### config.mk
export PLATFORM = asap7
export DESIGN_NAME = alu_share_ctrl_flat
export DESIGN_NICKNAME = d
export VERILOG_FILES = /design/src/rtl/alu_share_ctrl_if.sv /design/src/rtl/alu_share_ctrl.sv /design/src/flat_wrapper.sv
export SDC_FILE = /design/constraint.sdc
export NUM_CORES = 1
export LEC_CHECK = 0
export BUFFER_PORTS_ARGS = -buffer_cell BUFx2_ASAP7_75t_R
export CORE_ASPECT_RATIO = 0.75
export CORE_UTILIZATION = 35
export CORNER = WC
export CTS_BUF_LIST = BUFx2_ASAP7_75t_R BUFx4_ASAP7_75t_R BUFx8_ASAP7_75t_R
export DETAILED_ROUTE_END_ITERATION = 8
export SYNTH_ARGS = -nofsm -noshare
export SYNTH_HDL_FRONTEND = slang
export SYNTH_SLANG_ARGS = --single-unit
### constraint.sdc
# times in ps, capacitances in fF
create_clock -name CLK -period 1120 [get_ports CLK]
set_clock_uncertainty 20 [all_clocks]
set_input_delay 112 -clock CLK [delete_from_list [all_inputs] [get_ports CLK]]
set_output_delay 112 -clock CLK [all_outputs]
set_load 1 [all_outputs]
### src/rtl/alu_share_ctrl_if.sv
// Requester-side bundle for alu_share_ctrl: two request/response channels
// plus the shared registered result that both requesters observe.
interface alu_share_ctrl_if #(
    parameter int DATA_WIDTH = 32,
    parameter int SEL_WIDTH  = 3
);
    logic                  req0_valid;
    logic                  req0_ready;
    logic [DATA_WIDTH-1:0] req0_data1;
    logic [DATA_WIDTH-1:0] req0_data2;
    logic [SEL_WIDTH-1:0]  req0_select;
    logic                  req0_rotate;

    logic                  req1_valid;
    logic                  req1_ready;
    logic [DATA_WIDTH-1:0] req1_data1;
    logic [DATA_WIDTH-1:0] req1_data2;
    logic [SEL_WIDTH-1:0]  req1_select;
    logic                  req1_rotate;

    logic                  resp0_valid;
    logic                  resp0_ready;
    logic                  resp1_valid;
    logic                  resp1_ready;
    logic [DATA_WIDTH-1:0] resp_result;
    logic                  resp_zero;

    modport master (
        output req0_valid, req0_data1, req0_data2, req0_select, req0_rotate,
        output req1_valid, req1_data1, req1_data2, req1_select, req1_rotate,
        input  req0_ready, req1_ready,
        input  resp0_valid, resp1_valid, resp_result, resp_zero,
        output resp0_ready, resp1_ready
    );

    modport slave (
        input  req0_valid, req0_data1, req0_data2, req0_select, req0_rotate,
        input  req1_valid, req1_data1, req1_data2, req1_select, req1_rotate,
        output req0_ready, req1_ready,
        output resp0_valid, resp1_valid, resp_result, resp_zero,
        input  resp0_ready, resp1_ready
    );
endinterface

### src/rtl/alu_share_ctrl.sv
// Time-shares one combinational ALU between two requesters: round-robin grant,
// registered operand stage feeding the ALU, held result until consumed.
module alu_share_ctrl #(
    parameter int DATA_WIDTH = 32,
    parameter int SEL_WIDTH  = 3
) (
    input  logic                  CLK,
    input  logic                  RESET,
    alu_share_ctrl_if.slave       bus,
    output logic [DATA_WIDTH-1:0] alu_data1,
    output logic [DATA_WIDTH-1:0] alu_data2,
    output logic [SEL_WIDTH-1:0]  alu_select,
    output logic                  alu_rotate,
    input  logic [DATA_WIDTH-1:0] alu_result,
    input  logic                  alu_zero,
    output logic                  busy,
    output logic                  grant_id
);

    typedef enum logic [1:0] {IDLE, EXEC, RESP} state_t;

    state_t                state_q;
    state_t                state_d;
    logic                  last_grant_q;
    logic                  grant_id_q;
    logic                  gnt0;
    logic                  gnt1;
    logic                  resp_take;

    logic [DATA_WIDTH-1:0] opnd_data1_p0;
    logic [DATA_WIDTH-1:0] opnd_data2_p0;
    logic [SEL_WIDTH-1:0]  opnd_select_p0;
    logic                  opnd_rotate_p0;

    logic [DATA_WIDTH-1:0] result_p1;
    logic                  zero_p1;

    // Arbitration: only in IDLE; on contention the requester that did not win last goes.
    always_comb begin
        gnt0 = 1'b0;
        gnt1 = 1'b0;
        if (state_q == IDLE) begin
            if (bus.req0_valid && bus.req1_valid) begin
                gnt0 = last_grant_q;
                gnt1 = !last_grant_q;
            end else begin
                gnt0 = bus.req0_valid;
                gnt1 = bus.req1_valid;
            end
        end
    end

    assign resp_take = grant_id_q ? bus.resp1_ready : bus.resp0_ready;

    always_comb begin
        state_d = state_q;
        case (state_q)
            IDLE:    if (gnt0 || gnt1) state_d = EXEC;
            EXEC:    state_d = RESP;
            RESP:    if (resp_take) state_d = IDLE;
            default: state_d = IDLE;
        endcase
    end

    always_ff @(posedge CLK) begin
        if (!RESET) begin
            state_q <= IDLE;
        end else begin
            state_q <= state_d;
        end
    end

    // Stage p0: operands captured at accept; these registers drive the ALU directly.
    always_ff @(posedge CLK) begin
        if (!RESET) begin
            opnd_data1_p0  <= '0;
            opnd_data2_p0  <= '0;
            opnd_select_p0 <= '0;
            opnd_rotate_p0 <= 1'b0;
            grant_id_q     <= 1'b0;
            last_grant_q   <= 1'b1;
        end else if (gnt0 || gnt1) begin
            opnd_data1_p0  <= gnt1 ? bus.req1_data1  : bus.req0_data1;
            opnd_data2_p0  <= gnt1 ? bus.req1_data2  : bus.req0_data2;
            opnd_select_p0 <= gnt1 ? bus.req1_select : bus.req0_select;
            opnd_rotate_p0 <= gnt1 ? bus.req1_rotate : bus.req0_rotate;
            grant_id_q     <= gnt1;
            last_grant_q   <= gnt1;
        end
    end

    // Stage p1: ALU output captured at the end of EXEC and held through RESP.
    always_ff @(posedge CLK) begin
        if (!RESET) begin
            result_p1 <= '0;
            zero_p1   <= 1'b0;
        end else if (state_q == EXEC) begin
            result_p1 <= alu_result;
            zero_p1   <= alu_zero;
        end
    end

    assign alu_data1       = opnd_data1_p0;
    assign alu_data2       = opnd_data2_p0;
    assign alu_select      = opnd_select_p0;
    assign alu_rotate      = opnd_rotate_p0;

    assign bus.req0_ready  = gnt0;
    assign bus.req1_ready  = gnt1;
    assign bus.resp0_valid = (state_q == RESP) && !grant_id_q;
    assign bus.resp1_valid = (state_q == RESP) &&  grant_id_q;
    assign bus.resp_result = result_p1;
    assign bus.resp_zero   = zero_p1;

    assign busy            = (state_q != IDLE);
    assign grant_id        = grant_id_q;

endmodule

### src/flat_wrapper.sv
// flat-port wrapper written by rule: the top's interface ports become plain ports
module alu_share_ctrl_flat 
#(
    parameter int DATA_WIDTH = 32,
    parameter int SEL_WIDTH  = 3
)
  (CLK, RESET, alu_data1, alu_data2, alu_select, alu_rotate, alu_result, alu_zero, busy, grant_id, bus_req0_valid, bus_req0_data1, bus_req0_data2, bus_req0_select, bus_req0_rotate, bus_req1_valid, bus_req1_data1, bus_req1_data2, bus_req1_select, bus_req1_rotate, bus_req0_ready, bus_req1_ready, bus_resp0_valid, bus_resp1_valid, bus_resp_result, bus_resp_zero, bus_resp0_ready, bus_resp1_ready);
  alu_share_ctrl_if #(.DATA_WIDTH(DATA_WIDTH), .SEL_WIDTH(SEL_WIDTH)) bus_i ();
  input  logic CLK;
  input  logic RESET;
  output logic [DATA_WIDTH-1:0] alu_data1;
  output logic [DATA_WIDTH-1:0] alu_data2;
  output logic [SEL_WIDTH-1:0] alu_select;
  output logic alu_rotate;
  input  logic [DATA_WIDTH-1:0] alu_result;
  input  logic alu_zero;
  output logic busy;
  output logic grant_id;
  input wire logic [$bits(bus_i.req0_valid)-1:0] bus_req0_valid;
  input wire logic [$bits(bus_i.req0_data1)-1:0] bus_req0_data1;
  input wire logic [$bits(bus_i.req0_data2)-1:0] bus_req0_data2;
  input wire logic [$bits(bus_i.req0_select)-1:0] bus_req0_select;
  input wire logic [$bits(bus_i.req0_rotate)-1:0] bus_req0_rotate;
  input wire logic [$bits(bus_i.req1_valid)-1:0] bus_req1_valid;
  input wire logic [$bits(bus_i.req1_data1)-1:0] bus_req1_data1;
  input wire logic [$bits(bus_i.req1_data2)-1:0] bus_req1_data2;
  input wire logic [$bits(bus_i.req1_select)-1:0] bus_req1_select;
  input wire logic [$bits(bus_i.req1_rotate)-1:0] bus_req1_rotate;
  output wire logic [$bits(bus_i.req0_ready)-1:0] bus_req0_ready;
  output wire logic [$bits(bus_i.req1_ready)-1:0] bus_req1_ready;
  output wire logic [$bits(bus_i.resp0_valid)-1:0] bus_resp0_valid;
  output wire logic [$bits(bus_i.resp1_valid)-1:0] bus_resp1_valid;
  output wire logic [$bits(bus_i.resp_result)-1:0] bus_resp_result;
  output wire logic [$bits(bus_i.resp_zero)-1:0] bus_resp_zero;
  input wire logic [$bits(bus_i.resp0_ready)-1:0] bus_resp0_ready;
  input wire logic [$bits(bus_i.resp1_ready)-1:0] bus_resp1_ready;
  assign bus_i.req0_valid = bus_req0_valid;
  assign bus_i.req0_data1 = bus_req0_data1;
  assign bus_i.req0_data2 = bus_req0_data2;
  assign bus_i.req0_select = bus_req0_select;
  assign bus_i.req0_rotate = bus_req0_rotate;
  assign bus_i.req1_valid = bus_req1_valid;
  assign bus_i.req1_data1 = bus_req1_data1;
  assign bus_i.req1_data2 = bus_req1_data2;
  assign bus_i.req1_select = bus_req1_select;
  assign bus_i.req1_rotate = bus_req1_rotate;
  assign bus_req0_ready = bus_i.req0_ready;
  assign bus_req1_ready = bus_i.req1_ready;
  assign bus_resp0_valid = bus_i.resp0_valid;
  assign bus_resp1_valid = bus_i.resp1_valid;
  assign bus_resp_result = bus_i.resp_result;
  assign bus_resp_zero = bus_i.resp_zero;
  assign bus_i.resp0_ready = bus_resp0_ready;
  assign bus_i.resp1_ready = bus_resp1_ready;
  alu_share_ctrl #(.DATA_WIDTH(DATA_WIDTH), .SEL_WIDTH(SEL_WIDTH)) u_core (.CLK(CLK), .RESET(RESET), .bus(bus_i), .alu_data1(alu_data1), .alu_data2(alu_data2), .alu_select(alu_select), .alu_rotate(alu_rotate), .alu_result(alu_result), .alu_zero(alu_zero), .busy(busy), .grant_id(grant_id));
endmodule
==> run metrics, run 1 <==
portion of the post-synthesis area used by sequential elements 39.9%; DRC violation count after routing 0; layout overhead on the synthesized area 23.8%; Power Density 2420 nW/um^2; clk root buf BUFx4_ASAP7_75t_R; max-cap check violation count 0; area of combinational cells with multiple inputs 33.8 um^2; diodes inserted 0; clock-pin transition on the worst setup and hold timing paths 50 ps; Setup TNS Final 0 ps; Crit. End Element output pin; Critical Path Source Type flop; Synth Net Count 836; Chip Height 14.8 um; mean area per synthesized cell 0.116 um^2; final setup violation count 0; Synth Instances 661; Overflow after GRT 0; DIE AREA 283 um^2; number of fillers in the final layout 1117; maximum number of pins on one net before global-route repair 77; Final Hold Fails 0; Period minus WS final 777 ps; M3 Routed Length 800 um; # port buffers 281; largest area contributor in the netlist DFFHQNx1_ASAP7_75t_R; Placeable Area 217 um^2; number of buffers inserted for hold repair after clock tree synthesis 0; later-pin clock latency in the skew report 100 ps; distinct cell type count after synthesis 21; Slew headroom 26.5%; post-route clock period utilization 69.4%; number of synthesis warnings 1; CTS Sinks 105; global-route wire length before repair 3130 um; M4 wirelength from detailed routing 308 um; global router's overall resource usage 8.64%; M2 routed wirelength after detailed routing 827 um; Sequential Area 30.6 um^2; static leakage power 1140 nW; post-synth design cell area 76.8 um^2; outcome complete, no violations; share of the synthesized area in the top cell type 39.9%; worst hold margin 47.2 ps; fraction of layout cells with a size suffix above 1 52.7%; drt first-iter violations 200; endpoint required time on the critical path 988 ps; total I/O pin count 282; Slew @ Worst Pin 235 ps; clk buf depth 2; #FFs+latches synth 105; via total after detailed routing 6436; number of buffers added by the clock tree synthesis step 9; Die X-Extent 19.1 um; data arrival time of the critical path 645 ps; type of the setup path with the least slack flop to output pin; Antenna Violating Nets Remaining 0; mean routed wirelength per cell 2.15 um; number of resized instances in the post-cts repair step 0; initial core utilization 35.5%; floorplan row count 47; final net count 1043; vias per cell 6.66; type of the most critical hold path primary input to flop; RSZ-0062 raised after global routing no; FMAX 1290 MHz; vias in the first global route 5983; final wirelength 2080 um; share of the core filled with cells in the final layout 43.9%; H-tree level count 3; RD Place Congestion 0.556; final count of pins violating max slew 0; post-CTS setup buffer count 0; Detail Placement HPWL 1490 um; TritonCTS clock tree done; biggest area contributors in the synthesized netlist DFFHQNx1_ASAP7_75t_R, OR3x1_ASAP7_75t_R, OA21x2_ASAP7_75t_R; Max rail drop VDD 0.700 mV; Pre-antenna DRT Iters 4; biggest fanout along the worst timing path 40
[placed cells by master (no fill, tap or decap), types with 2 or more instances in the layout]
master	instances
INVx4_ASAP7_75t_R	2
AND3x1_ASAP7_75t_R	30
INVx2_ASAP7_75t_R	3
INVx1_ASAP7_75t_R	106
BUFx4_ASAP7_75t_R	9
OR3x1_ASAP7_75t_R	169
AND3x2_ASAP7_75t_R	40
INVx3_ASAP7_75t_R	2
BUFx2_ASAP7_75t_R	285
DFFHQNx1_ASAP7_75t_R	104
OA21x2_ASAP7_75t_R	71
NAND2x1_ASAP7_75t_R	2
BUFx5_ASAP7_75t_R	2
INVx6_ASAP7_75t_R	2
OA211x2_ASAP7_75t_R	35
[registers in the layout, summed over array words and instances, names as in the netlist]
signal and flops:
u_core.alu_rotate 1, u_core.alu_data1 32, u_core.grant_id 1, u_core.last_grant_q 1, u_core.state_q 2, u_core.alu_select 3, u_core.bus.resp_result 32, u_core.alu_data2 32
u_core.bus.resp_zero 1
[Yosys cell counts (all sizes together)]
| library cell | number |
|---|---|
| AO211 | 1 |
| OA21 | 71 |
| DFFHQN | 105 |
| OR3 | 169 |
| NOR2 | 1 |
| OA211 | 35 |
| BUF | 92 |
| OR2 | 1 |
| AO21 | 1 |
| NAND2 | 2 |
| AND3 | 70 |
| INV | 110 |
| AND2 | 2 |
| AND4 | 1 |
[per-stage QoR]
step           total power [mW]  cells  area [um^2]  worst slack, ps
2_1_floorplan             0.167    661         76.8              738
3_3_place_gp              0.186    951         93.2              406
3_5_place_dp              0.186    951         93.2              402
4_1_cts                   0.232    967         95.1              340
5_1_grt                   0.239    967         95.1              312
6_report                  0.230    967         95.1              343
[worst paths after layout]
| kind | slack, ps | end | cells after the start | start |
|---|---|---|---|---|
| worst max register to register | 406 | u_core.alu_data2[23] | 7 | u_core.state_q[0] |
| worst min register to register | 87 | u_core.last_grant_q | 2 | u_core.last_grant_q |
| worst min-delay path | 47 | u_core.alu_data1[5] | 3 | bus_req0_data1[5] |
| worst max-delay path | 343 | bus_req1_ready | 5 | u_core.state_q[0] |
[critical path: stages, from the launching register on]
cell and delay [ps]:
DFFHQNx2_ASAP7_75t_R 186, AND2x4_ASAP7_75t_R 66, INVx3_ASAP7_75t_R 15, AO211x2_ASAP7_75t_R 100
INVx3_ASAP7_75t_R 101, BUFx2_ASAP7_75t_R 62
[cells by family (layout without fill, tap and decap cells)]
group | Yosys count | in the layout | share of synthesized area, %
buffers and inverters | 202 | 414 | 16.1
DFF | 105 | 105 | 39.9
and+or+nand+nor | 246 | 246 | 28.9
AOI/OAI and AO/OA | 108 | 108 | 15.2
[report_power, final]
group / internal, mW / leakage, nW / switching [mW]
Sequential: 0.103 / 297 / 0.00368
Combinational: 0.0408 / 818 / 0.0338
Clock: 0.0166 / 28.8 / 0.0318
[layer usage]
metal  track usage, %  vias up  part of all wire, %
M5               4.01        2                  7.0
M3               13.7      445                   38
M1                  -     2583                    -
M7                  0        -                    0
M4               6.40      154                   15
M6                  0        2                    0
M2               19.1     3250                   40
[area by class of cell]
| class | instances | share of cell area (%) |
|---|---|---|
| Clock buffer | 10 | 1.15 |
| Inverter | 110 | 5.15 |
| Tap cell | 94 | 2.88 |
| Sequential cell | 105 | 32.2 |
| Timing Repair Buffer | 288 | 22.2 |
| Multi-Input combinational cell | 354 | 35.6 |
| Clock inverter | 6 | 0.828 |
Power figures use the tool's default switching activity.
==> run 2: changes to the inputs <==
Clock period 1120 ps to 790 ps, I/O delays scaled along.
==> run metrics, run 2 (synthesis gave the netlist of run 1 again) <==
stage delay of the slowest cell on the critical path 103 ps; worst flop-to-flop path endpoint u_core.alu_data1[10]; TritonCTS clock tree done; outcome complete, no violations; drt first-iter violations 180; reg2reg setup slack 223 ps; fraction of layout cells with a size suffix above 1 52.7%; final setup violation count 0; Crit. End Element output pin; Sequential Area 30.6 um^2; vias per cell 6.60; leading cell types in the layout, fill and taps excluded BUFx2_ASAP7_75t_R, OR3x1_ASAP7_75t_R, INVx1_ASAP7_75t_R; Slew @ Worst Pin 248 ps; maximum number of pins on one net before global-route repair 71; type of the setup path with the least slack flop to output pin; Antenna Violating Nets Remaining 0; Period minus WS final 624 ps; Chip Height 14.8 um; number of buffers added by the clock tree synthesis step 9; FMAX 1600 MHz; total power 323 uW; type of the most critical hold path primary input to flop; DIE AREA 283 um^2; leading cell type in the layout, fill and taps excluded BUFx2_ASAP7_75t_R; H-tree level count 3; initial core utilization 35.5%; count of cells along the worst register-to-register path 7; clock-pin transition on the worst setup and hold timing paths 50 ps; mean routed wirelength per cell 2.12 um; data arrival time of the critical path 525 ps; floorplan row count 47; max-cap check violation count 0; via total after detailed routing 6385; later-pin clock latency in the skew report 98 ps; RSZ-0062 raised after global routing no; post-CTS setup buffer count 0; Slew headroom 22.4%; Final Hold Fails 0; DRC violation count after routing 0; clk root buf BUFx4_ASAP7_75t_R; post-route clock period utilization 79.0%; layout overhead on the synthesized area 24.4%; launching point of the worst reg2reg path u_core.state_q[1]; ordered cell list for the critical path AND2x4, INVx3, AO211x2, INVx3, BUFx2; hold-critical path endpoint u_core.alu_data1[7]; Max rail drop VDD 1.04 mV; Power Density 3380 nW/um^2; slowest cell on the critical path DFFHQNx2_ASAP7_75t_R; Worst path top cell family by delay buffers and inverters; global-route wire length before repair 3110 um; Pre-antenna DRT Iters 4; number of buffers inserted for hold repair after clock tree synthesis 0; share of the core filled with cells in the final layout 44.1%; # port buffers 281; worst hold margin 14.4 ps; vias in the first global route 5947; area of combinational cells with multiple inputs 33.8 um^2; number of fillers in the final layout 1160; global router's overall resource usage 8.64%; number of resized instances in the post-cts repair step 0; RD Place Congestion 0.567; biggest fanout along the worst timing path 58; final wirelength 2050 um; total I/O pin count 282; final net count 1044; CTS Sinks 105; Overflow after GRT 0; final count of pins violating max slew 0; cell with the most instances on the worst path INVx3_ASAP7_75t_R; hold path start bus_req0_data1[7]; diodes inserted 0; count of buffering cells on the critical path with inverters included 3; Die X-Extent 19.1 um; static leakage power 1140 nW; number of cells on the worst hold path 3; endpoint required time on the critical path 691 ps; Critical Path Source Type flop; Detail Placement HPWL 1480 um; clk buf depth 2; Setup TNS Final 0 ps; Placeable Area 217 um^2
-- run 2: per-stage QoR --
stage	cells	area (um^2)	setup slack, ps
detailed placement	952	93.3	243
finish	968	95.5	166
global placement	952	93.3	247
global route	968	95.5	141
CTS	968	95.5	172
floorplan	661	76.8	412
-- run 2: final cells by class --
| cell class | instances | share of cell area [%] |
|---|---|---|
| repair buffers | 289 | 22.2 |
| flip-flops and latches | 105 | 32.1 |
| inverters | 110 | 5.13 |
| well taps | 94 | 2.87 |
| multi-input cells | 354 | 35.4 |
| clock inverters | 7 | 1.30 |
| clock buffers | 9 | 0.962 |
-- run 2: worst register-to-register path, stage by stage (launching register included) --
cell and delay, ps:
DFFHQNx1_ASAP7_75t_R 97, AND2x4_ASAP7_75t_R 39, INVx3_ASAP7_75t_R 14, AO211x2_ASAP7_75t_R 70, INVx3_ASAP7_75t_R 106, BUFx2_ASAP7_75t_R 126
OR3x1_ASAP7_75t_R 39, AND3x1_ASAP7_75t_R 36
-- run 2: where the power goes --
group	internal [mW]	leakage [nW]	switching [mW]	total, mW
clock network	0.0201	24.4	0.0450	0.0651
registers	0.146	297	0.00412	0.150
logic	0.0580	821	0.0488	0.108
-- run 2: routing by layer --
layer | wire (um) | part of all wire (%) | track usage (%) | vias to the layer above
M5 | 155 | 7.6 | 4.32 | 2
M2 | 797 | 39 | 19.5 | 3166
M6 | 0 | 0 | 0 | 2
M1 | - | - | - | 2585
M7 | 0 | 0 | 0 | -
M3 | 757 | 37 | 12.9 | 474
M4 | 340 | 17 | 6.64 | 156
-- run 2: worst max path at each step --
stage	start	to	cells after the start
final	u_core.state_q[0]	bus_req1_ready	5
after global routing	u_core.state_q[1]	bus_req1_ready	5
after CTS	u_core.state_q[1]	bus_req1_ready	5
after detailed placement	u_core.state_q[1]	u_core.alu_data1[11]	7
after global placement	u_core.state_q[1]	u_core.alu_data1[17]	7
after floorplan	u_core.state_q[1]	u_core.alu_data1[27]	7
==> run 3: changes to the inputs <==
Settings changed: PLACE_DENSITY from default to 0.65.
Clock period 790 ps to 510 ps, I/O delays scaled along.
==> run metrics, run 3 (synthesis gave the netlist of run 1 again) <==
final count of pins violating max slew 0; Slew headroom 36.0%; DIE AREA 283 um^2; leading cell types in the layout, fill and taps excluded BUFx2_ASAP7_75t_R, OR3x1_ASAP7_75t_R, INVx1_ASAP7_75t_R; CTS Sinks 105; hold path start alu_result[5]; TritonCTS clock tree done; drt first-iter violations 201; Period minus WS final 488 ps; total power 526 uW; worst flop-to-flop path endpoint u_core.alu_data1[12]; Placeable Area 217 um^2; placed cell area 94.7 um^2; number of fillers in the final layout 1103; total I/O pin count 282; floorplan row count 47; cell area after layout 109 um^2; via total after detailed routing 7299; data arrival time of the critical path 417 ps; launching point of the worst reg2reg path u_core.state_q[0]; vias per cell 6.37; RD Place Congestion 0.562; diodes inserted 0; area of combinational cells with multiple inputs 33.8 um^2; Cell Count Post-Placement 963; Chip Height 14.8 um; biggest fanout along the worst timing path 25; Sequential Area 30.6 um^2; share of the core filled with cells in the final layout 50.1%; hold-critical path endpoint u_core.bus.resp_result[5]; Critical Path Source Type flop; final net count 1223; DRC violation count after routing 0; ordered cell list for the critical path AND2x4, INVx3, AO211x2, INVx6, BUFx12f, BUFx2; Max rail drop VDD 1.56 mV; FMAX 2050 MHz; pre-CTS setup slack 87.1 ps; initial core utilization 35.5%; Slew @ Worst Pin 205 ps; static leakage power 1370 nW; final wirelength 2180 um; fraction of layout cells with a size suffix above 1 60.7%; Setup TNS Final 0 ps; Power Density 4850 nW/um^2; Worst Slack Setup Final 22.5 ps; type of the most critical hold path primary input to flop; post-route clock period utilization 95.6%; worst hold margin 5.70 ps; layout overhead on the synthesized area 41.3%; global-route wire length before repair 3400 um; reg2reg setup slack 45 ps; global router's overall resource usage 9.23%; vias in the first global route 6890; leading cell type in the layout, fill and taps excluded BUFx2_ASAP7_75t_R; H-tree level count 3; endpoint required time on the critical path 439 ps; clk buf depth 2; Antenna Violating Nets Remaining 0; Pre-antenna DRT Iters 3; later-pin clock latency in the skew report 98 ps; count of cells along the worst register-to-register path 7; clock-pin transition on the worst setup and hold timing paths 48 ps; Final Hold Fails 0; outcome complete, no violations; # port buffers 281; stage delay of the slowest cell on the critical path 105 ps; final setup violation count 0; final non-filler cell total 1146; RSZ-0062 raised after global routing no; number of cells on the worst hold path 3; Crit. End Element output pin; mean routed wirelength per cell 1.90 um; type of the setup path with the least slack flop to output pin; clk root buf BUFx4_ASAP7_75t_R; number of buffers added by the clock tree synthesis step 9; max-cap check violation count 0; Detail Placement HPWL 1510 um; slowest cell on the critical path DFFHQNx2_ASAP7_75t_R; Overflow after GRT 0; maximum number of pins on one net before global-route repair 70; Die X-Extent 19.1 um
==> run 3: routing by layer <==
| layer | track usage, % | routed length, um | vias to the layer above |
|---|---|---|---|
| M7 | 0 | 0 | - |
| M6 | 0 | 0 | 2 |
| M5 | 3.78 | 128 | 2 |
| M4 | 5.32 | 325 | 149 |
| M3 | 15.9 | 900 | 552 |
| M2 | 20.6 | 826 | 3652 |
| M1 | - | - | 2942 |
==> run 3: where the power goes <==
group,internal [mW],switching (mW),total [mW],leakage (nW)
clock,0.0315,0.0637,0.0952,22.7
combinational,0.113,0.0843,0.199,1050
sequential,0.226,0.00646,0.232,297
total,0.370,0.154,0.526,1370
==> run 3: area by class of cell <==
| cell class | count | share of cell area, % |
|---|---|---|
| Timing Repair Buffer | 468 | 32.2 |
| Multi-Input combinational cell | 354 | 31.2 |
| Sequential cell | 105 | 28.2 |
| Inverter | 110 | 4.55 |
| Tap cell | 94 | 2.53 |
| Clock buffer | 11 | 0.981 |
| Clock inverter | 4 | 0.336 |
==> run 3: how the worst max path moves through the flow <==
stage,startpoint,endpoint,slack [ps],depth (start not counted)
after CTS,u_core.state_q[0],bus_req1_ready,7,6
after global routing,u_core.state_q[0],bus_req1_ready,4,6
after floorplan,u_core.state_q[1],u_core.alu_data1[27],132,7
final,u_core.state_q[0],bus_req1_ready,22,6
after detailed placement,u_core.state_q[0],u_core.alu_data2[7],87,6
after global placement,u_core.state_q[0],u_core.alu_data2[3],89,6
==> run 3: worst max-delay path, delay by kind of cell (launching register included) <==
family | cells | cell delay, ps
AND/OR/NAND/NOR | 1 | 40
AO/OA/AOI/OAI | 1 | 45
flip-flops | 1 | 105
buffers and inverters | 4 | 120
==> run 3: repair_timing <==
action | CTS | global route
endpoints found under the setup margin | 1 | 3
setup buffers | 0 | 0
hold buffers | 148 | 20
cloned | 0 | 0
gates resized for setup | 1 | 4
endpoints found under the hold margin | 79 | 20
